The PDK used here is ASAP7 with modified .lib files: the timing, capacitance and power values were changed, while the .lef, .gds and wire RC files are unchanged. All results below are for the modified .lib, and differ from what the original PDK gives.

File: src/rtl/fetch_pkg.sv
// Shared types and constants for the instruction-fetch stage.
// Holds the FSM state encoding, the NOP word and instruction field slices.
package fetch_pkg;

  typedef enum logic [1:0] {
    IDLE,
    FETCH,
    HOLD,
    DRAIN
  } fetch_state_t;

  localparam logic [31:0] NOP_INSTR = 32'h0000_0013;

  localparam int OPC_OP_LO = 0;
  localparam int OPC_OP_HI = 6;
  localparam int OPC_F3_LO = 12;
  localparam int OPC_F3_HI = 14;
  localparam int OPC_F7_LO = 25;
  localparam int OPC_F7_HI = 31;

endpackage

File: src/rtl/fetch_stage_if.sv
// Instruction-memory request/response bundle.
// master: req/addr out, rdata/valid in. slave: the memory side.
interface fetch_stage_if #(
  parameter int XLEN = 32
);
  logic            req;
  logic [XLEN-1:0] addr;
  logic [XLEN-1:0] rdata;
  logic            valid;

  modport master (
    output req, addr,
    input  rdata, valid
  );

  modport slave (
    input  req, addr,
    output rdata, valid
  );
endinterface

File: src/rtl/fetch_stage_ifid_reg.sv
// IF/ID pipeline register with load, flush (NOP insert) and hold.
// Ports: clk, rst, load, flush, nxt_pc/nxt_instr in; pc, instr, valid and field slices out.
module ifid_reg
  import fetch_pkg::*;
#(
  parameter int XLEN = 32
) (
  input  logic            clk,
  input  logic            rst,
  input  logic            load,
  input  logic            flush,
  input  logic [XLEN-1:0] nxt_pc,
  input  logic [XLEN-1:0] nxt_instr,
  output logic [XLEN-1:0] pc,
  output logic [XLEN-1:0] instr,
  output logic            valid,
  output logic [6:0]      opcode,
  output logic [2:0]      funct3,
  output logic [6:0]      funct7
);

  always_ff @(posedge clk) begin
    if (rst) begin
      pc    <= '0;
      instr <= NOP_INSTR;
      valid <= 1'b0;
    end else if (flush) begin
      instr <= NOP_INSTR;
      valid <= 1'b0;
    end else if (load) begin
      pc    <= nxt_pc;
      instr <= nxt_instr;
      valid <= 1'b1;
    end
  end

  assign opcode = instr[OPC_OP_HI:OPC_OP_LO];
  assign funct3 = instr[OPC_F3_HI:OPC_F3_LO];
  assign funct7 = instr[OPC_F7_HI:OPC_F7_LO];

endmodule

File: src/rtl/fetch_stage.sv
// RV32I fetch stage: PC, imem request FSM, redirect/drain, IF/ID feed.
// Ports: clk, rst, pc_en, stall, br_taken/br_target, imem (master), ifid_*, fields;
// fetch_misalign exists only when FETCH_MISALIGN_TRAP_EN is defined.
module fetch_stage
  import fetch_pkg::*;
#(
  parameter int              XLEN     = 32,
  parameter logic [XLEN-1:0] RESET_PC = '0
) (
  input  logic            clk,
  input  logic            rst,
  input  logic            pc_en,
  input  logic            stall,
  input  logic            br_taken,
  input  logic [XLEN-1:0] br_target,
  fetch_stage_if.master   imem,
  output logic [XLEN-1:0] ifid_pc,
  output logic [XLEN-1:0] ifid_instr,
  output logic            ifid_valid,
  output logic [6:0]      opcode,
  output logic [2:0]      funct3,
  output logic [6:0]      funct7
`ifdef FETCH_MISALIGN_TRAP_EN
  ,
  output logic            fetch_misalign
`endif
);

  fetch_state_t    state;
  logic [XLEN-1:0] pc;
  logic [XLEN-1:0] pc_nxt;
  logic [XLEN-1:0] hb_pc;
  logic [XLEN-1:0] hb_instr;
  logic [XLEN-1:0] tgt;
  logic            hs;
  logic            adv;
  logic            misal;
  logic            halt;
  logic            ld;
  logic            from_hb;

  assign hs     = imem.req & imem.valid;
  assign adv    = ~stall & pc_en;
  assign pc_nxt = pc + XLEN'(4);

`ifdef FETCH_MISALIGN_TRAP_EN
  logic trap;
  assign tgt            = br_target;
  assign misal          = |br_target[1:0];
  assign halt           = trap;
  assign fetch_misalign = trap;
`else
  // Low bits dropped: without the trap a redirect is always word-aligned.
  assign tgt   = br_target & ~XLEN'(3);
  assign misal = 1'b0;
  assign halt  = 1'b0;
`endif

  assign from_hb = (state == HOLD);
  assign ld = ~br_taken & adv &
              ((state == FETCH & hs) | from_hb);

  always_ff @(posedge clk) begin
    if (rst) begin
      state     <= IDLE;
      pc        <= RESET_PC;
      imem.req  <= 1'b0;
      imem.addr <= RESET_PC;
      hb_pc     <= '0;
      hb_instr  <= '0;
`ifdef FETCH_MISALIGN_TRAP_EN
      trap      <= 1'b0;
`endif
    end else if (halt) begin
      state    <= IDLE;
      imem.req <= 1'b0;
    end else if (br_taken) begin
      pc       <= tgt;
      hb_pc    <= '0;
      hb_instr <= '0;
      if (misal) begin
        state     <= IDLE;
        imem.req  <= 1'b0;
        imem.addr <= tgt;
`ifdef FETCH_MISALIGN_TRAP_EN
        trap      <= 1'b1;
`endif
      end else if ((state == FETCH || state == DRAIN) && !hs) begin
        // Outstanding request must complete at its old address.
        state <= DRAIN;
      end else begin
        state     <= FETCH;
        imem.req  <= 1'b1;
        imem.addr <= tgt;
      end
    end else begin
      unique case (state)
        IDLE: begin
          state     <= FETCH;
          imem.req  <= 1'b1;
          imem.addr <= pc;
        end
        FETCH: begin
          if (hs && adv) begin
            pc        <= pc_nxt;
            imem.addr <= pc_nxt;
          end else if (hs) begin
            hb_pc    <= pc;
            hb_instr <= imem.rdata;
            state    <= HOLD;
            imem.req <= 1'b0;
          end
        end
        HOLD: begin
          if (adv) begin
            pc        <= pc_nxt;
            imem.addr <= pc_nxt;
            imem.req  <= 1'b1;
            state     <= FETCH;
          end
        end
        DRAIN: begin
          if (hs) begin
            state     <= FETCH;
            imem.req  <= 1'b1;
            imem.addr <= pc;
          end
        end
        default: state <= IDLE;
      endcase
    end
  end

  ifid_reg #(
    .XLEN(XLEN)
  ) u_ifid (
    .clk      (clk),
    .rst      (rst),
    .load     (ld),
    .flush    (br_taken),
    .nxt_pc   (from_hb ? hb_pc : pc),
    .nxt_instr(from_hb ? hb_instr : imem.rdata),
    .pc       (ifid_pc),
    .instr    (ifid_instr),
    .valid    (ifid_valid),
    .opcode   (opcode),
    .funct3   (funct3),
    .funct7   (funct7)
  );

endmodule

File: src/flat_wrapper.sv
// flat-port wrapper written by rule: the top's interface ports become plain ports
module fetch_stage_flat import fetch_pkg::*;
#(
  parameter int              XLEN     = 32,
  parameter logic [XLEN-1:0] RESET_PC = '0
)
  (clk, rst, pc_en, stall, br_taken, br_target, ifid_pc, ifid_instr, ifid_valid, opcode, funct3, funct7, imem_req, imem_addr, imem_rdata, imem_valid);
  fetch_stage_if #(.XLEN(XLEN)) imem_i ();
  input  logic clk;
  input  logic rst;
  input  logic pc_en;
  input  logic stall;
  input  logic br_taken;
  input  logic [XLEN-1:0] br_target;
  output logic [XLEN-1:0] ifid_pc;
  output logic [XLEN-1:0] ifid_instr;
  output logic ifid_valid;
  output logic [6:0] opcode;
  output logic [2:0] funct3;
  output logic [6:0] funct7;
  output wire logic [$bits(imem_i.req)-1:0] imem_req;
  output wire logic [$bits(imem_i.addr)-1:0] imem_addr;
  input wire logic [$bits(imem_i.rdata)-1:0] imem_rdata;
  input wire logic [$bits(imem_i.valid)-1:0] imem_valid;
  assign imem_req = imem_i.req;
  assign imem_addr = imem_i.addr;
  assign imem_i.rdata = imem_rdata;
  assign imem_i.valid = imem_valid;
  fetch_stage #(.XLEN(XLEN), .RESET_PC(RESET_PC)) u_core (.clk(clk), .rst(rst), .pc_en(pc_en), .stall(stall), .br_taken(br_taken), .br_target(br_target), .imem(imem_i), .ifid_pc(ifid_pc), .ifid_instr(ifid_instr), .ifid_valid(ifid_valid), .opcode(opcode), .funct3(funct3), .funct7(funct7));
endmodule
File: config.mk
export PLATFORM = asap7
export DESIGN_NAME = fetch_stage_flat
export DESIGN_NICKNAME = d
export VERILOG_FILES = /design/src/rtl/fetch_pkg.sv /design/src/rtl/fetch_stage_if.sv /design/src/rtl/fetch_stage_ifid_reg.sv /design/src/rtl/fetch_stage.sv /design/src/flat_wrapper.sv
export SDC_FILE = /design/constraint.sdc
export NUM_CORES = 1
export LEC_CHECK = 0
export CAP_MARGIN = 20
export CORE_ASPECT_RATIO = 2
export CORE_MARGIN = 1
export CORE_UTILIZATION = 55
export CORNER = TC
export CTS_CLUSTER_SIZE = 12
export DETAILED_ROUTE_END_ITERATION = 10
export DONT_BUFFER_PORTS = 1
export GPL_TIMING_DRIVEN = 0
export PLACE_DENSITY = 0.8
export SLEW_MARGIN = 25
export SYNTH_ARGS = -nofsm -noshare
export SYNTH_HDL_FRONTEND = slang
export SYNTH_HIERARCHICAL = 1
export SYNTH_MINIMUM_KEEP_SIZE = 0
export SYNTH_SLANG_ARGS = --single-unit
export TC_NLDM_LIB_FILES = /design/modified/asap7sc7p5t_AO_RVT_TT_nldm_211120.lib /design/modified/asap7sc7p5t_INVBUF_RVT_TT_nldm_220122.lib /design/modified/asap7sc7p5t_OA_RVT_TT_nldm_211120.lib /design/modified/asap7sc7p5t_SIMPLE_RVT_TT_nldm_211120.lib /design/modified/asap7sc7p5t_SEQ_RVT_TT_nldm_220123.lib
export TNS_END_PERCENT = 100
File: constraint.sdc
# times in ps, capacitances in fF
create_clock -name clk -period 331 [get_ports clk]
set_input_delay 16.55 -clock clk [delete_from_list [all_inputs] [get_ports clk]]
set_output_delay 16.55 -clock clk [all_outputs]
set_load 2 [all_outputs]
File: asap7_excerpts/config.mk
# Excerpt of asap7/config.mk
# The design's config.mk overrides what is set with ?=.
export DONT_USE_CELLS          = *x1p*_ASAP7* *xp*_ASAP7*
export DONT_USE_CELLS          += SDF* ICG*
export IO_PLACER_H             ?= M4
export IO_PLACER_V             ?= M5
export MIN_ROUTING_LAYER       ?= M2
export MIN_CLK_ROUTING_LAYER   ?= M4
export MAX_ROUTING_LAYER       ?= M7
File: asap7_excerpts/tech.lef
# Excerpt of asap7/lef/asap7_tech_1x_201209.lef
LAYER M2
  TYPE ROUTING ;
  DIRECTION HORIZONTAL ;
  WIDTH 0.018 ;
  PITCH 0.045 0.036 ;
END M2
LAYER M3
  TYPE ROUTING ;
  DIRECTION VERTICAL ;
  PITCH 0.036 ;
  WIDTH 0.018 ;
END M3
LAYER M4
  TYPE ROUTING ;
  DIRECTION HORIZONTAL ;
  PITCH 0.048 ;
  WIDTH 0.024 ;
END M4
LAYER M5
  TYPE ROUTING ;
  DIRECTION VERTICAL ;
  PITCH 0.048 ;
  WIDTH 0.024 ;
END M5
LAYER M6
  TYPE ROUTING ;
  DIRECTION HORIZONTAL ;
  PITCH 0.064 ;
  WIDTH 0.032 ;
END M6
LAYER M7
  TYPE ROUTING ;
  DIRECTION VERTICAL ;
  PITCH 0.064 ;
  WIDTH 0.032 ;
  TYPE ROUTING ;
  DIRECTION VERTICAL ;
END M7
# Excerpt of asap7/lef/asap7sc7p5t_28_R_1x_220121a.lef
SITE asap7sc7p5t
  CLASS CORE ;
  SIZE 0.054 BY 0.270 ;
END asap7sc7p5t
File: asap7_excerpts/setRC.tcl
# Excerpt of asap7/setRC.tcl
# Resistance in kohm and capacitance in fF, per um of wire. Final timing uses extracted values instead.
set_layer_rc -layer M2 -resistance 4.62311E-02 -capacitance 1.84542E-01
set_layer_rc -layer M3 -resistance 3.63251E-02 -capacitance 1.53955E-01
set_layer_rc -layer M4 -resistance 2.03083E-02 -capacitance 1.89434E-01
set_layer_rc -layer M5 -resistance 1.93005E-02 -capacitance 1.71593E-01
set_layer_rc -layer M6 -resistance 1.18619E-02 -capacitance 1.76146E-01
set_layer_rc -layer M7 -resistance 1.25311E-02 -capacitance 1.47030E-01
set_wire_rc -signal -resistance 3.23151E-02 -capacitance 1.73323E-01
set_wire_rc -clock -resistance 5.13971E-02 -capacitance 1.44549E-01
File: asap7_excerpts/modified/cells.lib
/* modified .lib (not the original values) */
/* An excerpt, not the whole library; the values are the modified ones that the flow read. Cells:
   for some kinds of gate, the type with the most total area after synthesis of run 1. It also
   covers part of the worst setup path after layout of run 1. Delay tables are given for some arcs
   of that path, cut to the rows and columns near its slews and loads. Further tables are examples,
   with their first few index points only. All files have the units and conditions of the first.
   Other cells, attributes and tables are omitted. */
/* /design/modified/asap7sc7p5t_AO_RVT_TT_nldm_211120.lib (modified) */
library (asap7sc7p5t_AO_RVT_TT_nldm_211120) {
  delay_model : table_lookup;
  capacitive_load_unit (1,ff);
  leakage_power_unit : "1pW";
  time_unit : "1ps";
  voltage_unit : "1V";
  nom_voltage : 0.7;
  lu_table_template (delay_template_7x7_x1) {
    variable_1 : input_net_transition;
    variable_2 : total_output_net_capacitance;
  }
  cell (AOI211x1_ASAP7_75t_R) {
    area : 0.17496;
    leakage_power () {
      value : 47.6305;
    }
    pin (Y) {
      direction : output;
      function : "(!A1 * !B * !C) + (!A2 * !B * !C)";
      timing () {
        related_pin : "A1";
        timing_sense : negative_unate;
        timing_type : combinational;
        cell_rise (delay_template_7x7_x1) {
          index_1 ("5, 10");
          index_2 ("0.72, 1.44");
          values ( \
            "8.90102, 11.7125", \
            "9.77403, 12.5931" \
          );
        }
      }
    }
    pin (A1) {
      direction : input;
      capacitance : 1.11704;
    }
    pin (A2) {
      direction : input;
      capacitance : 1.23088;
    }
    pin (B) {
      direction : input;
      capacitance : 1.19771;
    }
    pin (C) {
      direction : input;
      capacitance : 1.3113;
    }
  }
}
/* /design/modified/asap7sc7p5t_INVBUF_RVT_TT_nldm_220122.lib (modified) */
library (asap7sc7p5t_INVBUF_RVT_TT_nldm_211120) {
  lu_table_template (delay_template_7x7_x1) {
    variable_1 : input_net_transition;
    variable_2 : total_output_net_capacitance;
  }
  cell (BUFx2_ASAP7_75t_R) {
    area : 0.0729;
    leakage_power () {
      value : 95.4982;
    }
    pin (Y) {
      direction : output;
      function : "A";
    }
    pin (A) {
      direction : input;
      capacitance : 0.539622;
    }
  }
  cell (BUFx3_ASAP7_75t_R) {
    area : 0.08748;
    pin (Y) {
      direction : output;
      function : "A";
      timing () {
        related_pin : "A";
        timing_sense : positive_unate;
        timing_type : combinational;
        cell_fall (delay_template_7x7_x1) {
          index_1 ("20, 40, 80");
          index_2 ("5.76, 11.52");
          values ( \
            "17.3431, 21.3752", \
            "21.3391, 25.4915", \
            "26.9037, 31.1982" \
          );
        }
      }
    }
    pin (A) {
      direction : input;
      capacitance : 0.635886;
    }
  }
  cell (INVx1_ASAP7_75t_R) {
    area : 0.04374;
    leakage_power () {
      value : 28.1373;
    }
    pin (Y) {
      direction : output;
      function : "!A";
      timing () {
        related_pin : "A";
        timing_sense : negative_unate;
        timing_type : combinational;
        cell_rise (delay_template_7x7_x1) {
          index_1 ("5, 10, 20");
          index_2 ("0.72, 1.44, 2.88");
          values ( \
            "3.93708, 5.60951, 8.87803", \
            "4.95864, 6.62106, 9.86835", \
            "6.60812, 8.7031, 12.0638" \
          );
        }
      }
    }
    pin (A) {
      direction : input;
      capacitance : 0.855501;
    }
  }
}
/* /design/modified/asap7sc7p5t_OA_RVT_TT_nldm_211120.lib (modified) */
library (asap7sc7p5t_OA_RVT_TT_nldm_211120) {
  lu_table_template (delay_template_7x7_x1) {
    variable_1 : input_net_transition;
    variable_2 : total_output_net_capacitance;
  }
  power_lut_template (power_template_7x7_x1) {
    variable_1 : input_transition_time;
    variable_2 : total_output_net_capacitance;
  }
  cell (OA211x2_ASAP7_75t_R) {
    area : 0.11664;
    leakage_power () {
      value : 83.9764;
    }
    pin (Y) {
      direction : output;
      function : "(A1 * B * C) + (A2 * B * C)";
      internal_power () {
        related_pin : "C";
        when : "(!A1 * A2 * B)";
        rise_power (power_template_7x7_x1) {
          index_1 ("5, 10");
          index_2 ("1.44, 2.88");
          values ( \
            "0.291922, 0.30151", \
            "0.288864, 0.298669" \
          );
        }
      }
    }
    pin (A1) {
      direction : input;
      capacitance : 0.483211;
    }
    pin (A2) {
      direction : input;
      capacitance : 0.511739;
    }
    pin (B) {
      direction : input;
      capacitance : 0.389874;
    }
    pin (C) {
      direction : input;
      capacitance : 0.400409;
    }
  }
  cell (OA21x2_ASAP7_75t_R) {
    area : 0.10206;
    pin (Y) {
      direction : output;
      function : "(A1 * B) + (A2 * B)";
      timing () {
        related_pin : "A1";
        timing_sense : positive_unate;
        timing_type : combinational;
        cell_rise (delay_template_7x7_x1) {
          index_1 ("5, 10, 20");
          index_2 ("1.44, 2.88, 5.76");
          values ( \
            "11.9899, 14.0862, 17.7248", \
            "12.8544, 14.9493, 18.5834", \
            "14.7361, 16.7992, 20.4396" \
          );
        }
      }
    }
    pin (A1) {
      direction : input;
      capacitance : 0.549137;
    }
    pin (A2) {
      direction : input;
      capacitance : 0.579042;
    }
    pin (B) {
      direction : input;
      capacitance : 0.566927;
    }
  }
}
/* /design/modified/asap7sc7p5t_SIMPLE_RVT_TT_nldm_211120.lib (modified) */
library (asap7sc7p5t_SIMPLE_RVT_TT_nldm_211120) {
  lu_table_template (delay_template_7x7_x1) {
    variable_1 : input_net_transition;
    variable_2 : total_output_net_capacitance;
  }
  power_lut_template (power_template_7x7_x1) {
    variable_1 : input_transition_time;
    variable_2 : total_output_net_capacitance;
  }
  cell (AND3x1_ASAP7_75t_R) {
    area : 0.08748;
    leakage_power () {
      value : 48.3648;
    }
    pin (Y) {
      direction : output;
      function : "(A * B * C)";
      timing () {
        related_pin : "C";
        timing_sense : positive_unate;
        timing_type : combinational;
        cell_rise (delay_template_7x7_x1) {
          index_1 ("5, 10, 20");
          index_2 ("0.72, 1.44, 2.88");
          values ( \
            "21.9035, 25.4273, 31.5083", \
            "22.8273, 26.3451, 32.4185", \
            "24.4737, 27.9822, 34.041" \
          );
        }
      }
    }
    pin (A) {
      direction : input;
      capacitance : 0.642833;
    }
    pin (B) {
      direction : input;
      capacitance : 0.602786;
    }
    pin (C) {
      direction : input;
      capacitance : 0.601996;
    }
  }
  cell (NAND2x1_ASAP7_75t_R) {
    area : 0.08748;
    leakage_power () {
      value : 47.4425;
    }
    pin (Y) {
      direction : output;
      function : "(!A) + (!B)";
      timing () {
        related_pin : "B";
        timing_sense : negative_unate;
        timing_type : combinational;
        cell_rise (delay_template_7x7_x1) {
          index_1 ("20, 40");
          index_2 ("0.72, 1.44");
          values ( \
            "11.8445, 14.9341", \
            "15.8206, 20.0359" \
          );
        }
      }
      internal_power () {
        related_pin : "B";
        rise_power (power_template_7x7_x1) {
          index_1 ("5, 10");
          index_2 ("0.72, 1.44");
          values ( \
            "0.275331, 0.286283", \
            "0.264499, 0.27308" \
          );
        }
      }
    }
    pin (A) {
      direction : input;
      capacitance : 1.03969;
    }
    pin (B) {
      direction : input;
      capacitance : 1.03985;
    }
  }
  cell (NOR2x1_ASAP7_75t_R) {
    area : 0.08748;
    leakage_power () {
      value : 37.7489;
    }
    pin (Y) {
      direction : output;
      function : "(!A * !B)";
      timing () {
        related_pin : "A";
        timing_sense : negative_unate;
        timing_type : combinational;
        cell_rise (delay_template_7x7_x1) {
          index_1 ("5, 10, 20");
          index_2 ("0.72, 1.44, 2.88");
          values ( \
            "7.88173, 10.2644, 14.9582", \
            "9.15863, 11.5601, 16.2783", \
            "11.186, 13.8582, 18.6017" \
          );
        }
      }
    }
    pin (A) {
      direction : input;
      capacitance : 1.13154;
    }
    pin (B) {
      direction : input;
      capacitance : 1.14941;
    }
  }
  cell (OR3x1_ASAP7_75t_R) {
    area : 0.08748;
    leakage_power () {
      value : 93.8472;
    }
    pin (Y) {
      direction : output;
      function : "(A) + (B) + (C)";
    }
    pin (A) {
      direction : input;
      capacitance : 0.839943;
    }
    pin (B) {
      direction : input;
      capacitance : 0.785348;
    }
    pin (C) {
      direction : input;
      capacitance : 0.785754;
    }
  }
  cell (OR4x1_ASAP7_75t_R) {
    area : 0.10206;
    pin (Y) {
      direction : output;
      function : "(A) + (B) + (C) + (D)";
      timing () {
        related_pin : "C";
        timing_sense : positive_unate;
        timing_type : combinational;
        cell_fall (delay_template_7x7_x1) {
          index_1 ("20, 40");
          index_2 ("2.88, 5.76, 11.52");
          values ( \
            "42.2607, 51.6491, 68.3979", \
            "45.52, 54.8897, 71.6678" \
          );
        }
      }
    }
    pin (A) {
      direction : input;
      capacitance : 0.846568;
    }
    pin (B) {
      direction : input;
      capacitance : 0.783634;
    }
    pin (C) {
      direction : input;
      capacitance : 0.777843;
    }
    pin (D) {
      direction : input;
      capacitance : 0.805469;
    }
  }
  cell (TIELOx1_ASAP7_75t_R) {
    area : 0.04374;
    leakage_power () {
      value : 0.910575;
    }
    pin (L) {
      direction : output;
      function : "0";
    }
  }
  cell (XNOR2x2_ASAP7_75t_R) {
    area : 0.16038;
    leakage_power () {
      value : 141.922;
    }
    pin (Y) {
      direction : output;
      function : "(A * B) + (!A * !B)";
      timing () {
        related_pin : "A";
        timing_sense : positive_unate;
        timing_type : combinational;
        when : "B";
        cell_rise (delay_template_7x7_x1) {
          index_1 ("5, 10, 20");
          index_2 ("1.44, 2.88");
          values ( \
            "23.2379, 27.1596", \
            "24.4631, 28.3843", \
            "26.8487, 30.757" \
          );
        }
      }
    }
    pin (A) {
      direction : input;
      capacitance : 1.22555;
    }
    pin (B) {
      direction : input;
      capacitance : 1.18484;
    }
  }
}
/* /design/modified/asap7sc7p5t_SEQ_RVT_TT_nldm_220123.lib (modified) */
library (asap7sc7p5t_SEQ_RVT_TT_nldm_220123) {
  lu_table_template (delay_template_7x7) {
    variable_1 : input_net_transition;
    variable_2 : total_output_net_capacitance;
  }
  power_lut_template (passive_power_template_7x1) {
    variable_1 : input_transition_time;
  }
  cell (DFFHQNx1_ASAP7_75t_R) {
    area : 0.2916;
    leakage_power () {
      value : 158.519;
    }
    pin (QN) {
      direction : output;
      function : "IQN";
      timing () {
        related_pin : "CLK";
        timing_sense : non_unate;
        timing_type : rising_edge;
        cell_fall (delay_template_7x7) {
          index_1 ("5, 10");
          index_2 ("1.44, 2.88, 5.76, 11.52");
          values ( \
            "34.9341, 40.672, 49.2461, 63.4819", \
            "36.1329, 41.8713, 50.4458, 64.678" \
          );
        }
      }
    }
    pin (CLK) {
      direction : input;
      capacitance : 0.579178;
      internal_power () {
        when : "(!D * !QN)";
        fall_power (passive_power_template_7x1) {
          index_1 ("5, 10");
          values ( \
            "0.883709, 0.878424" \
          );
        }
      }
    }
    pin (D) {
      direction : input;
      capacitance : 0.681763;
    }
    ff (IQN,IQNN) {
      clocked_on : "CLK";
      next_state : "!D";
    }
  }
}
Results with the modified .lib:
; Word level (Yosys, flattened, before mapping)
; Index checks and enable logic that the tools add are counted.
[totals]
regBits = 196
in_bits = 70
out_inout_bits = 115
elab_cells = 70
[op_classes]
n_addsub = 1
eq_ne = 11
mux = 24
bitwise_logic = 9
reduce_logical = 15
[op_table]
columns = cell, n
row1 = 32-bit 2-to-1 mux, 8
row2 = 32-bit case mux with 4 select lines, 1
row3 = 32-bit case mux with 2 select lines, 1
row4 = "32-bit by 3-bit adder with 32-bit output, second input constant", 1
row5 = 2-bit 2-to-1 mux, 6
row6 = "3-bit by 2-bit inequality test with 1-bit output, second input constant", 3
row7 = 3-bit AND reduction, 3
row8 = 2-bit case mux with 4 select lines, 1
row9 = 4-bit AND reduction, 2
row10 = 1-bit 2-to-1 mux, 6
row11 = "3-bit inequality test, second input constant", 2
row12 = 1-bit AND, 5
row13 = 5-bit AND reduction, 1
row14 = "2-bit == test, second input constant", 2
row15 = "2-bit inequality test, second input constant", 2
row16 = 1-bit case mux with 4 select lines, 1
row17 = 1-bit NOT, 3
row18 = 3-bit nonzero test, 1
row19 = "2-bit by 1-bit == test with 1-bit output, second input constant", 1
row20 = 1-bit logical AND, 2
row21 = 2-bit zero test, 1
row22 = "2-bit by 1-bit inequality test with 1-bit output, second input constant", 1
row23 = 2-bit AND reduction, 1
row24 = 2-bit nonzero test, 1
row25 = 4 further kinds, 4

; Depth between registers and ports, before layout
; Gate-level depths: netlist of run 1.
[logic_depth]
word_depth = 6
ltp_mapped = 10
mapped_depth_nobuf = 6

; Modules after synthesis
; Netlist of run 1, hierarchy kept.
[modules_own_cells]
columns = mod, instances, cells_per_inst, area_each_um2, seq_area_each_um2
row1 = fetch_stage, 1, 878, 108.840, 36.450
row2 = ifid_reg, 1, 309, 39.658, 18.954

; Least setup slack after synthesis of run 1
; Ideal clock, no wire load.
[synth_timing]
kind = register to register
startpoint = register u_core.pc[13]
endpoint = register u_core/imem.addr[23] (netlist name)
arrival_ps = 242.7
required_time_ps = 316.5
setup_slack_ps = 73.9
path_stages_with_launch = 7
n_path_buf = 0
period_less_slack_ps = 257.1
cell_sequence = DFFHQNx1 -> OR4x2 -> OR4x2 -> OR5x1 -> AO221x1 -> AND3x1 -> AOI211x1
[synth_between]
elab_chain_len = 4
[synth_lines]
columns = item, line_no
row1 = from (decl), fetch_stage.sv:30  ; logic [XLEN-1:0] pc;
row2 = from (signal assigned), fetch_stage.sv:78  ; pc <= tgt;
row3 = from (signal assigned), fetch_stage.sv:105  ; pc <= pc_nxt;
row4 = from (signal assigned), fetch_stage.sv:116  ; pc <= pc_nxt;
row5 = 32-bit by 3-bit adder with 32-bit output *, fetch_stage.sv:44  ; assign pc_nxt = pc + XLEN'(4);
row6 = 32-bit 2-to-1 mux (on tied branches), "fetch_stage.sv:115, fetch_stage.sv:104"
row7 = 32-bit case mux with 4 select lines *, fetch_stage.sv:97  ; unique case (state)
row8 = 32-bit 2-to-1 mux *, fetch_stage.sv:77  ; end else if (br_taken) begin
; Every way passes the cells marked *; elsewhere a longest branch is shown, timed or not. The select of a mux whose other input is x is not followed.
; A chain may end at the register's enable or synchronous reset.

; Final worst setup path of run 1
[layout_timing]
startpoint = register u_core.pc[4]
endpoint = register u_core/imem.addr[21] (netlist name)
[layout_between]
elab_chain_len = 4
[layout_lines]
columns = item, line_no
row1 = 32-bit by 3-bit adder with 32-bit output *, fetch_stage.sv:44
row2 = 32-bit 2-to-1 mux (on tied branches), "fetch_stage.sv:115, fetch_stage.sv:104"
row3 = 32-bit case mux with 4 select lines *, fetch_stage.sv:97
row4 = 32-bit 2-to-1 mux *, fetch_stage.sv:77
; Marks and branches as above.

; Cells and area after synthesis of run 1, for the excerpt's cell types
[synth_cell_usage]
columns = cell_type, n, total_area_um2
row1 = DFFHQNx1, 190, 55.404
row2 = OA211x2, 160, 18.662
row3 = NAND2x1, 155, 13.559
row4 = BUFx2, 95, 6.926
row5 = OA21x2, 60, 6.124
row6 = INVx1, 136, 5.949
row7 = OR3x1, 68, 5.949
row8 = AOI211x1, 32, 5.599
row9 = NOR2x1, 42, 3.674
row10 = OR4x1, 28, 2.858
row11 = AND3x1, 31, 2.712
row12 = XNOR2x2, 10, 1.604
row13 = BUFx3, 13, 1.137
row14 = TIELOx1, 1, 0.044
row15 = other types (24), 166, 18.298
row16 = all cells, 1187, 148.497

; Cell delays on the worst setup path of the routed design of run 1
; With extracted wires. A load is pins plus wire; the timer also models wire resistance, so a delay can differ from the table's value at that load.
[layout_path_start]
kind = register to register
launch_clock_arrival_ps = 49.9
[layout_path_arcs]
columns = cell_type, pins, edge_in_out, wire_delay_in_ps, input_slew_ps, output_load_fF, arc_delay_ps
row1 = DFFHQNx1, CLK->QN, rise->fall, 0.0, 9.3, 5.35, 48.7
row2 = OR4x1, C->Y, fall->fall, 0.8, 36.7, 5.14, 51.7
row3 = BUFx3, A->Y, fall->fall, 0.7, 39.5, 9.41, 23.5
row4 = OR4x2, C->Y, fall->fall, 0.7, 17.3, 8.56, 54.3
row5 = OR4x1, D->Y, fall->fall, 2.8, 39.7, 2.23, 42.9
row6 = NAND2x1, B->Y, fall->rise, 0.3, 21.6, 0.67, 11.9
row7 = AND3x1, C->Y, rise->rise, 0.0, 13.4, 1.05, 25.0
row8 = OA21x2, A1->Y, rise->rise, 0.2, 15.0, 0.82, 12.9
[layout_path_end]
arrival_ps = 326.2
required_time_ps = 370.3
setup_slack_ps = 44.1

Results with the modified .lib:
==> flow_metrics.tcl, run 1 <==
set metrics [dict create \
    status "finished with violations" \
    violations "hold timing" \
    clock_latency_ps 51 \
    final.setup.tns_ps 0 \
    antenna_left 0 \
    powerDensity_nw_per_um2 13310 \
    finalHoldViolCount 1 \
    path_buf_inv 1 \
    ir_worst_vdd_mv 5.190 \
    maxSlewHeadroom_pct 77.17 \
    gp_congestion 0.6016 \
    dr.max_layer_used "M5" \
    area_delta_synth_final_pct 15.83 \
    cts_buffer_depth 2 \
    drtPass1Iterations 4 \
    drt_iter0_drc 238 \
    ys_seq_area_share_pct 37.31 \
    dr_wl_m4_um 364 \
    whs_ps -0.3609 \
    vias 11570 \
    synth_comb_area_leader "compound AO/OA/AOI/OAI gates" \
    overflow 0 \
    avgSynthCellArea_um2 0.1251 \
    cp-end-kind "register" \
    core_um2 265.2 \
    synth_cell_types 38 \
    synth-main-ff-cell "DFFHQNx1" \
    critPathKind "reg -> reg" \
    wl_per_cell_um 2.404 \
    slowest_stage "OR4x2" \
    crit_top_cell "OR4x1" \
    cts_tree "built" \
    critPathMaxStageDelay_ps 54 \
    synthAdderAreaFrac_pct 0 \
    die_h_um 25.24 \
    drive_gt1_share_pct 42.59 \
    num_antenna_cells 0 \
    grt_first_pass_wirelength_mm 5.571 \
    cts_setup_buffers 0 \
    drc 0 \
    wl_m2_mm 1.092 \
    layout.nets 1434 \
    hold_path_class "in -> reg" \
    ys_seq_elements 190 \
    yosys_warnings 34 \
    grt_setup_unrepaired "no" \
    numClockSinks 190 \
    finalClockSkew_ps 8.275 \
    die_w_um 13.62 \
    setup_violations 0 \
    io_buffers 0 \
    async_flop_share_pct 0 \
    cts-root-buf "BUFx8" \
    avgViaCountPerCell 7.481 \
    first_global_vias 10790 \
    worst_ep_arrival_time_ps 326 \
    cts.clk_slew.worst_paths_ps 9 \
    synth-compound-area-share_pct 27.36 \
    track_usage_pct 13.07 \
    start_kind "register" \
    synth_xor_area_share_pct 1.424 \
    synth_simple_gate_area_share_pct 22.21 \
    cap_violations 0 \
    dp.cells 1360 \
    dp_hpwl_mm 2.868 \
    htreeDepth 4 \
    syn_inst 1187 \
    slew_viol_final 0 \
    period_minus_slack_ps 286.9 \
    grt_max_degree 17 \
    cp_data_required_time_ps 370 \
    tightest_slew_ps 73.07 \
    io_pins 185 \
    mappedNetlistArea_um2 148.5 \
    post-route-period-util_pct 86.68 \
    start_util_pct 55.99 \
    rows 85 \
    fin_cells 1546 \
    path_delay_family "simple AND/OR/NAND/NOR gates" \
    dr_wl_m3_mm 2.053 \
    power_leakage_nw 102.8 \
    crit_chain "OR4x1 > BUFx3 > OR4x2 > OR4x1 > NAND2x1 > AND3x1 > OA21x2" \
    dieArea_um2 343.7 \
    max_freq_mhz 3485 \
    wl_mm 3.717 \
    cts_made_buffers 17 \
    worst-path-max-fanout 10 \
]
layout by cell type (no fill, tap or decap), types with 3 or more instances in the layout:
| master | instances |
|---|---|
| NAND2x1 | 155 |
| INVx1 | 136 |
| OA21x2 | 60 |
| BUFx16f | 18 |
| DFFHQNx1 | 190 |
| OA211x2 | 160 |
| XNOR2x2 | 10 |
| INVx4 | 7 |
| OR2x2 | 11 |
| AND2x2 | 17 |
| TIELOx1 | 4 |
| BUFx2 | 250 |
| OR3x1 | 68 |
| BUFx6f | 14 |
| BUFx3 | 13 |
| AOI211x1 | 32 |
| OR4x2 | 7 |
| NOR2x1 | 42 |
| NOR3x1 | 3 |
| AO221x1 | 12 |
| BUFx4 | 4 |
| AO21x1 | 61 |
| OAI21x1 | 7 |
| OR4x1 | 28 |
| AOI21x1 | 12 |
| AND3x1 | 31 |
| BUFx4f | 5 |
flip-flops by register name, indices dropped and copies added (netlist names):
name                 flops
u_core/imem.req          1
u_core/hb_instr         32
u_core/imem.addr        30
u_core/state             2
u_core/pc               30
u_core/hb_pc            30
u_core/u_ifid/instr     32
u_core/u_ifid/valid      1
u_core/u_ifid/pc        32
kinds of logic (layout without fill, tap and decap cells):
group | Yosys count | after routing
xor+xnor | 13 | 13
buf+inv | 267 | 453
simple gates | 366 | 366
other cells | 1 | 4
flops | 190 | 190
compound gates | 350 | 350
worst paths after layout:
path,from,end,slack [ps],cells after the start
hold / removal,br_target[3],u_core/imem.addr[3]$_SDFFE_PP0P_,-0.4,3
setup reg to reg,u_core/pc[4]$_SDFFE_PP0P_,u_core/imem.addr[21]$_SDFFE_PP0P_,44,7
hold reg to reg,u_core/imem.addr[8]$_SDFFE_PP0P_,u_core/imem.addr[8]$_SDFFE_PP0P_,41,1
setup / recovery,u_core/pc[4]$_SDFFE_PP0P_,u_core/imem.addr[21]$_SDFFE_PP0P_,44,7
report_power, final:
part           switching, W  total [W]  internal [W]
sequential        0.0000173    0.00113       0.00111
combinational      0.000157   0.000325      0.000168
clock              0.000319   0.000837      0.000519
area by class of cell:
cell class / count / area (um2)
Tie cell: 4 / 0.1750
Inverter: 138 / 6.080
Timing Repair Buffer: 155 / 11.30
Clock inverter: 7 / 0.6124
Tap cell: 170 / 4.957
Buffer: 129 / 11.24
Fill cell: 1367 / 93.21
Clock buffer: 24 / 6.503
Multi-Input combinational cell: 729 / 75.73
Sequential cell: 190 / 55.40
metrics by stage:
step | setup slack (ps) | utilization, % | instance area [um2] | total power, W
after detailed placement | 51.88 | 57.91 | 153.6 | 0.001433
final | 44.09 | 64.85 | 172.0 | 0.002290
after CTS | 48.24 | 64.77 | 171.8 | 0.002291
after global routing | 38.23 | 64.85 | 172.0 | 0.002322
after global placement | 52.91 | 57.91 | 153.6 | 0.001432
after floorplan | 73.87 | - | 148.6 | 0.001400
worst register-to-register path: cells and delay by family, from the launching register on:
kind / cells / stage delay [ps]
AND/OR/NAND/NOR: 5 / 190
flip-flops: 1 / 49
buffers and inverters: 1 / 24
AO/OA/AOI/OAI: 1 / 13
routing by layer:
layer	global-route usage [%]	vias to the layer above
M7	0	-
M3	31.40	777
M4	4.017	174
M1	-	4403
M5	4.719	0
M6	0	0
M2	22.44	6212
synthesized netlist by cell type, drive strengths merged (12+ instances only):
library cell | instances | area share (%)
AOI21 | 12 | 0.94
OA211 | 160 | 13
BUF | 129 | 7.6
AO221 | 12 | 1.2
OR4 | 35 | 2.5
INV | 138 | 4.1
AOI211 | 32 | 3.8
AO21 | 61 | 3.6
AND3 | 31 | 1.8
NOR2 | 42 | 2.5
AND2 | 18 | 1.1
DFFHQN | 190 | 37
OA21 | 60 | 4.1
NAND2 | 155 | 9.1
XNOR2 | 12 | 1.3
OR3 | 69 | 4.1
what timing repair did:
action / 4_1_cts / 5_1_grt
endpoints found under the hold margin: 118 / 3
gates resized for setup: 0 / 0
hold buffers: 152 / 3
No activity file was read; power rests on OpenSTA's default activity.
==> run 2, diff against run 1 <==
--- a/config.mk
+++ b/config.mk
@@ -13,7 +13,7 @@
 export CTS_CLUSTER_SIZE = 12
 export DETAILED_ROUTE_END_ITERATION = 10
 export DONT_BUFFER_PORTS = 1
-export GPL_TIMING_DRIVEN = 0
+export GPL_TIMING_DRIVEN = 1
 export PLACE_DENSITY = 0.8
 export SLEW_MARGIN = 25
 export SYNTH_ARGS = -nofsm -noshare
==> constraint.sdc (replaced) <==
# times in ps, capacitances in fF
create_clock -name clk -period 331 [get_ports clk]
set_input_delay 33.1 -clock clk [delete_from_list [all_inputs] [get_ports clk]]
set_output_delay 33.1 -clock clk [all_outputs]
set_load 2 [all_outputs]
Results with the modified .lib:
==> flow_metrics.tcl, run 2 (synthesis gave the netlist of run 1 again) <==
set metrics [dict create \
    first_global_vias 9398 \
    grt_max_degree 121 \
    dp_hpwl_mm 2.234 \
    cts_tree "built" \
    die_w_um 13.62 \
    setup_violations 0 \
    status "complete, no violations" \
    wl_per_cell_um 2.347 \
    slowest_stage "OR4x2" \
    cp_data_required_time_ps 369 \
    cap_violations 0 \
    grt_setup_unrepaired "no" \
    cts_made_buffers 17 \
    dieArea_um2 343.7 \
    cts_buffer_depth 2 \
    top_regs "u_core/hb_instr: 32 flops, u_core/u_ifid/instr: 32 flops, u_core/u_ifid/pc: 32 flops" \
    wl_mm 3.164 \
    cts.clk_slew.worst_paths_ps 9 \
    hold_path_class "in -> reg" \
    post-route-period-util_pct 85.11 \
    clock_latency_ps 52 \
    cts_setup_buffers 0 \
    die_h_um 25.24 \
    worstReg2RegEnd "u_core/imem.addr[23]$_SDFFE_PP0P_" \
    numClockSinks 190 \
    tightest_slew_ps 151.8 \
    drtPass1Iterations 5 \
    io_pins 185 \
    cp.depth 6 \
    final.setup.tns_ps 0 \
    antenna_left 0 \
    mostFrequentLayoutCells "DFFHQNx1, OA211x2, NAND2x1, INVx1, OR3x1" \
    ir_worst_vdd_mv 5.675 \
    max_freq_mhz 3550 \
    drc 0 \
    cp-end-kind "register" \
    htreeDepth 4 \
    critPathMaxStageDelay_ps 58 \
    io_buffers 0 \
    final.setup.worst_slack_ps 49.29 \
    fillers 1340 \
    regToRegSetupSlack_ps 49 \
    finalClockSkew_ps 8.182 \
    worst_ep_arrival_time_ps 319 \
    path_delay_family "simple AND/OR/NAND/NOR gates" \
    grt_first_pass_wirelength_mm 4.831 \
    gp_congestion 0.5490 \
    drt_iter0_drc 214 \
    area_delta_synth_final_pct 5.302 \
    track_usage_pct 11.07 \
    r2r_start "u_core/pc[3]$_SDFFE_PP0P_" \
    finalHoldViolCount 0 \
    num_antenna_cells 0 \
    avgViaCountPerCell 7.664 \
    rows 85 \
    powerDensity_nw_per_um2 14360 \
    path_buf_inv 0 \
    start_util_pct 55.99 \
    slew_viol_final 0 \
    startpoint "u_core/pc[3]$_SDFFE_PP0P_" \
    period_minus_slack_ps 281.7 \
    drive_gt1_share_pct 32.94 \
    maxSlewHeadroom_pct 52.55 \
    ff2ff_path_depth 6 \
    final_common_cell "DFFHQNx1" \
    crit_chain "OR4x1 > OR4x2 > OR5x1 > AO221x1 > AND3x1 > AOI211x1" \
    power_leakage_nw 87.02 \
    vias 10330 \
    worst-path-max-fanout 7 \
    start_kind "register" \
    cts_resized 0 \
    endpoint "u_core/imem.addr[23]$_SDFFE_PP0P_" \
    layout.nets 1235 \
    overflow 0 \
    dp_slack_ps 52.47 \
    critPathKind "reg -> reg" \
    core_um2 265.2 \
    cts-root-buf "BUFx8" \
]
-- run 2: changes by cell type in the layout (fill, tap and decap cells not counted), moves of 2 or more --
cell / before / now
BUFx6f: 14 / 6
BUFx12f: 2 / 0
BUFx4: 4 / 1
BUFx4f: 5 / 0
BUFx2: 250 / 61
BUFx3: 13 / 21
-- run 2: report_power, final --
group | leakage [nW] | internal, W | switching [W]
Sequential | 29.0 | 0.00111 | 0.0000242
Clock | 7.66 | 0.000524 | 0.000330
Combinational | 50.4 | 0.000133 | 0.000122
Total | 87.0 | 0.00177 | 0.000477
-- run 2: metal layers --
| layer | GRT usage [%] | vias up | routed length, um |
|---|---|---|---|
| M7 | 0 | - | 0 |
| M4 | 4.419 | 107 | 329 |
| M2 | 21.09 | 5559 | 1017 |
| M3 | 24.43 | 659 | 1686 |
| M6 | 0 | 0 | 0 |
| M5 | 3.677 | 0 | 131 |
| M1 | - | 4006 | - |
-- run 2: repair_timing --
action                     4_1_cts  5_1_grt
setup endpoints to repair        0        0
hold endpoints to repair        64       20
hold buffers                    41       20
-- run 2: cell type report --
cell class | count | area (um2) | area share [%]
clock buffer | 23 | 6.488 | 4.149
tie | 4 | 0.1750 | 0.1119
multi-input combinational | 729 | 75.73 | 48.43
clock inverter | 9 | 0.8165 | 0.5221
inverter | 138 | 6.080 | 3.888
tap | 170 | 4.957 | 3.170
sequential | 190 | 55.40 | 35.43
timing repair buffer | 85 | 6.721 | 4.298
-- run 2: worst min-delay path by stage --
stage | start | end | slack, ps | cells after the start
floorplan | u_core/imem.addr[31]$_SDFFE_PP0P_ | u_core/imem.addr[31]$_SDFFE_PP0P_ | 40 | 1
global placement | rst | u_core/pc[17]$_SDFFE_PP0P_ | 33 | 1
detailed placement | rst | u_core/imem.addr[19]$_SDFFE_PP0P_ | 33 | 1
CTS | imem_rdata[29] | u_core/hb_instr[29]$_SDFFE_PP0P_ | 0.02 | 2
global route | imem_rdata[5] | u_core/u_ifid/instr[5]$_SDFFE_PP0P_ | 0.07 | 2
finish | imem_rdata[4] | u_core/hb_instr[4]$_SDFFE_PP0P_ | 2 | 2
-- run 2: stage by stage --
| step | instances | power, W | area [um2] | hold WS, ps | utilization [%] |
|---|---|---|---|---|---|
| detailed placement | 1255 | 0.001392 | 144.6 | 32.77 | 54.53 |
| global route | 1348 | 0.002278 | 156.4 | 0.07235 | 58.96 |
| floorplan | 1190 | 0.001400 | 148.6 | 39.85 | - |
| finish | 1348 | 0.002245 | 156.4 | 1.880 | 58.96 |
| CTS | 1328 | 0.002247 | 154.9 | 0.01911 | 58.41 |
| global placement | 1255 | 0.001390 | 144.6 | 33.21 | 54.53 |
==> run 3, diff against run 2 <==
--- a/config.mk
+++ b/config.mk
@@ -14,7 +14,9 @@
 export DETAILED_ROUTE_END_ITERATION = 10
 export DONT_BUFFER_PORTS = 1
 export GPL_TIMING_DRIVEN = 1
+export MAX_ROUTING_LAYER = M5
 export PLACE_DENSITY = 0.8
+export RECOVER_POWER = 25
 export SLEW_MARGIN = 25
 export SYNTH_ARGS = -nofsm -noshare
 export SYNTH_HDL_FRONTEND = slang
Results with the modified .lib:
==> flow_metrics.tcl, run 3 (synthesis gave the netlist of run 1 again) <==
set metrics [dict create \
    powerDensity_nw_per_um2 14290 \
    die_h_um 25.24 \
    final.setup.tns_ps 0 \
    utilization_pct 59.12 \
    cts_hold_buf 39 \
    dp_hpwl_mm 2.220 \
    clock_latency_ps 54 \
    numClockSinks 190 \
    dp.cells 1258 \
    status "complete, no violations" \
    first_global_vias 9443 \
    crit_chain "OR4x1 > OR4x2 > OR5x1 > AO221x1 > AND3x1 > AOI211x1" \
    layout.nets 1239 \
    cts.clk_slew.worst_paths_ps 10 \
    grt_max_degree 120 \
    core_um2 265.2 \
    io_buffers 0 \
    setup_violations 0 \
    tightest_slew_ps 151.6 \
    overflow 0 \
    slew_viol_final 0 \
    ir_worst_vdd_mv 5.648 \
    drive_gt1_share_pct 33.11 \
    cts_made_buffers 17 \
    avgViaCountPerCell 7.540 \
    slowest_stage "OR4x2" \
    critPathMaxStageDelay_ps 59 \
    drc 0 \
    gp_congestion 0.5920 \
    max_freq_mhz 3455 \
    wl_mm 3.138 \
    path_buf_inv 0 \
    io_pins 185 \
    period_minus_slack_ps 289.5 \
    htreeDepth 4 \
    worst-path-max-fanout 7 \
    cts-root-buf "BUFx8" \
    final_common_cell "DFFHQNx1" \
    antenna_left 0 \
    rows 85 \
    mostFrequentLayoutCells "DFFHQNx1, OA211x2, NAND2x1, INVx1, OR3x1" \
    cap_violations 0 \
    track_usage_pct 14.47 \
    grt_first_pass_wirelength_mm 4.828 \
    top_regs "u_core/hb_instr: 32 flops, u_core/u_ifid/instr: 32 flops, u_core/u_ifid/pc: 32 flops" \
    num_antenna_cells 0 \
    fillers 1249 \
    path_delay_family "simple AND/OR/NAND/NOR gates" \
    fin_cells 1351 \
    hold_path_class "in -> reg" \
    dieArea_um2 343.7 \
    drt_iter0_drc 243 \
    cts_setup_buffers 0 \
    cts_resized 0 \
    start_util_pct 55.99 \
    worst_ep_arrival_time_ps 323 \
    maxSlewHeadroom_pct 52.63 \
    area_delta_synth_final_pct 5.587 \
    finalHoldViolCount 0 \
    critPathKind "reg -> reg" \
    vias 10190 \
    cts_buffer_depth 2 \
    post-route-period-util_pct 87.45 \
    finalClockSkew_ps 10.53 \
    power_leakage_nw 87.79 \
    die_w_um 13.62 \
    start_kind "register" \
    grt_setup_unrepaired "no" \
    cp-end-kind "register" \
    wl_per_cell_um 2.323 \
    drtPass1Iterations 4 \
    cts_tree "built" \
    cp_data_required_time_ps 365 \
]
-- run 3: cell count changes in the layout (fill, tap and decap cells not counted), sizes merged --
cell and change:
BUF +4, INV -1
-- run 3: path summary, 6_finish.rpt --
kind	to	depth (start not counted)	start	slack (ps)
setup reg to reg	u_core/imem.addr[23]$_SDFFE_PP0P_	6	u_core/pc[3]$_SDFFE_PP0P_	42
setup / recovery	u_core/imem.addr[23]$_SDFFE_PP0P_	6	u_core/pc[3]$_SDFFE_PP0P_	42
hold / removal	u_core/imem.addr[28]$_SDFFE_PP0P_	3	br_target[28]	1
hold reg to reg	u_core/imem.addr[13]$_SDFFE_PP0P_	1	u_core/imem.addr[13]$_SDFFE_PP0P_	41
-- run 3: cell type report --
type / count / area, um2 / area share [%]
clock inverter: 8 / 0.5978 / 0.3813
multi-input combinational: 729 / 75.73 / 48.30
tie: 4 / 0.1750 / 0.1116
clock buffer: 23 / 6.619 / 4.222
inverter: 138 / 6.080 / 3.878
sequential: 190 / 55.40 / 35.34
timing repair buffer: 89 / 7.232 / 4.612
tap: 170 / 4.957 / 3.162
-- run 3: per-stage QoR --
stage / setup slack, ps / instance area [um2] / hold WS [ps] / power [W]
final: 41.52 / 156.8 / 1.207 / 0.002240
after global routing: 38.94 / 156.8 / 0.01484 / 0.002274
after CTS: 48.96 / 155.1 / 0.01233 / 0.002240
after detailed placement: 53.17 / 145.1 / 33.31 / 0.001392
after global placement: 53.48 / 145.1 / 33.47 / 0.001391
after floorplan: 73.87 / 148.6 / 39.85 / 0.001400
-- run 3: report_power, final --
group	internal, W	total [W]	leakage (nW)	switching (W)
clock	0.000530	0.000846	7.63	0.000316
combinational	0.000134	0.000259	51.2	0.000124
sequential	0.00111	0.00114	29.0	0.0000242
-- run 3: tightest hold or removal path, stage by stage --
cell and delay (ps):
NAND2x1 5, OA211x2 13, AOI211x1 6
-- run 3: metal layers --
metal	wire [um]	track usage, %	up-vias
M7	0	-	-
M6	0	-	0
M1	-	-	4014
M5	145	3.829	0
M3	1648	24.45	616
M4	328	4.773	106
M2	1015	20.80	5451
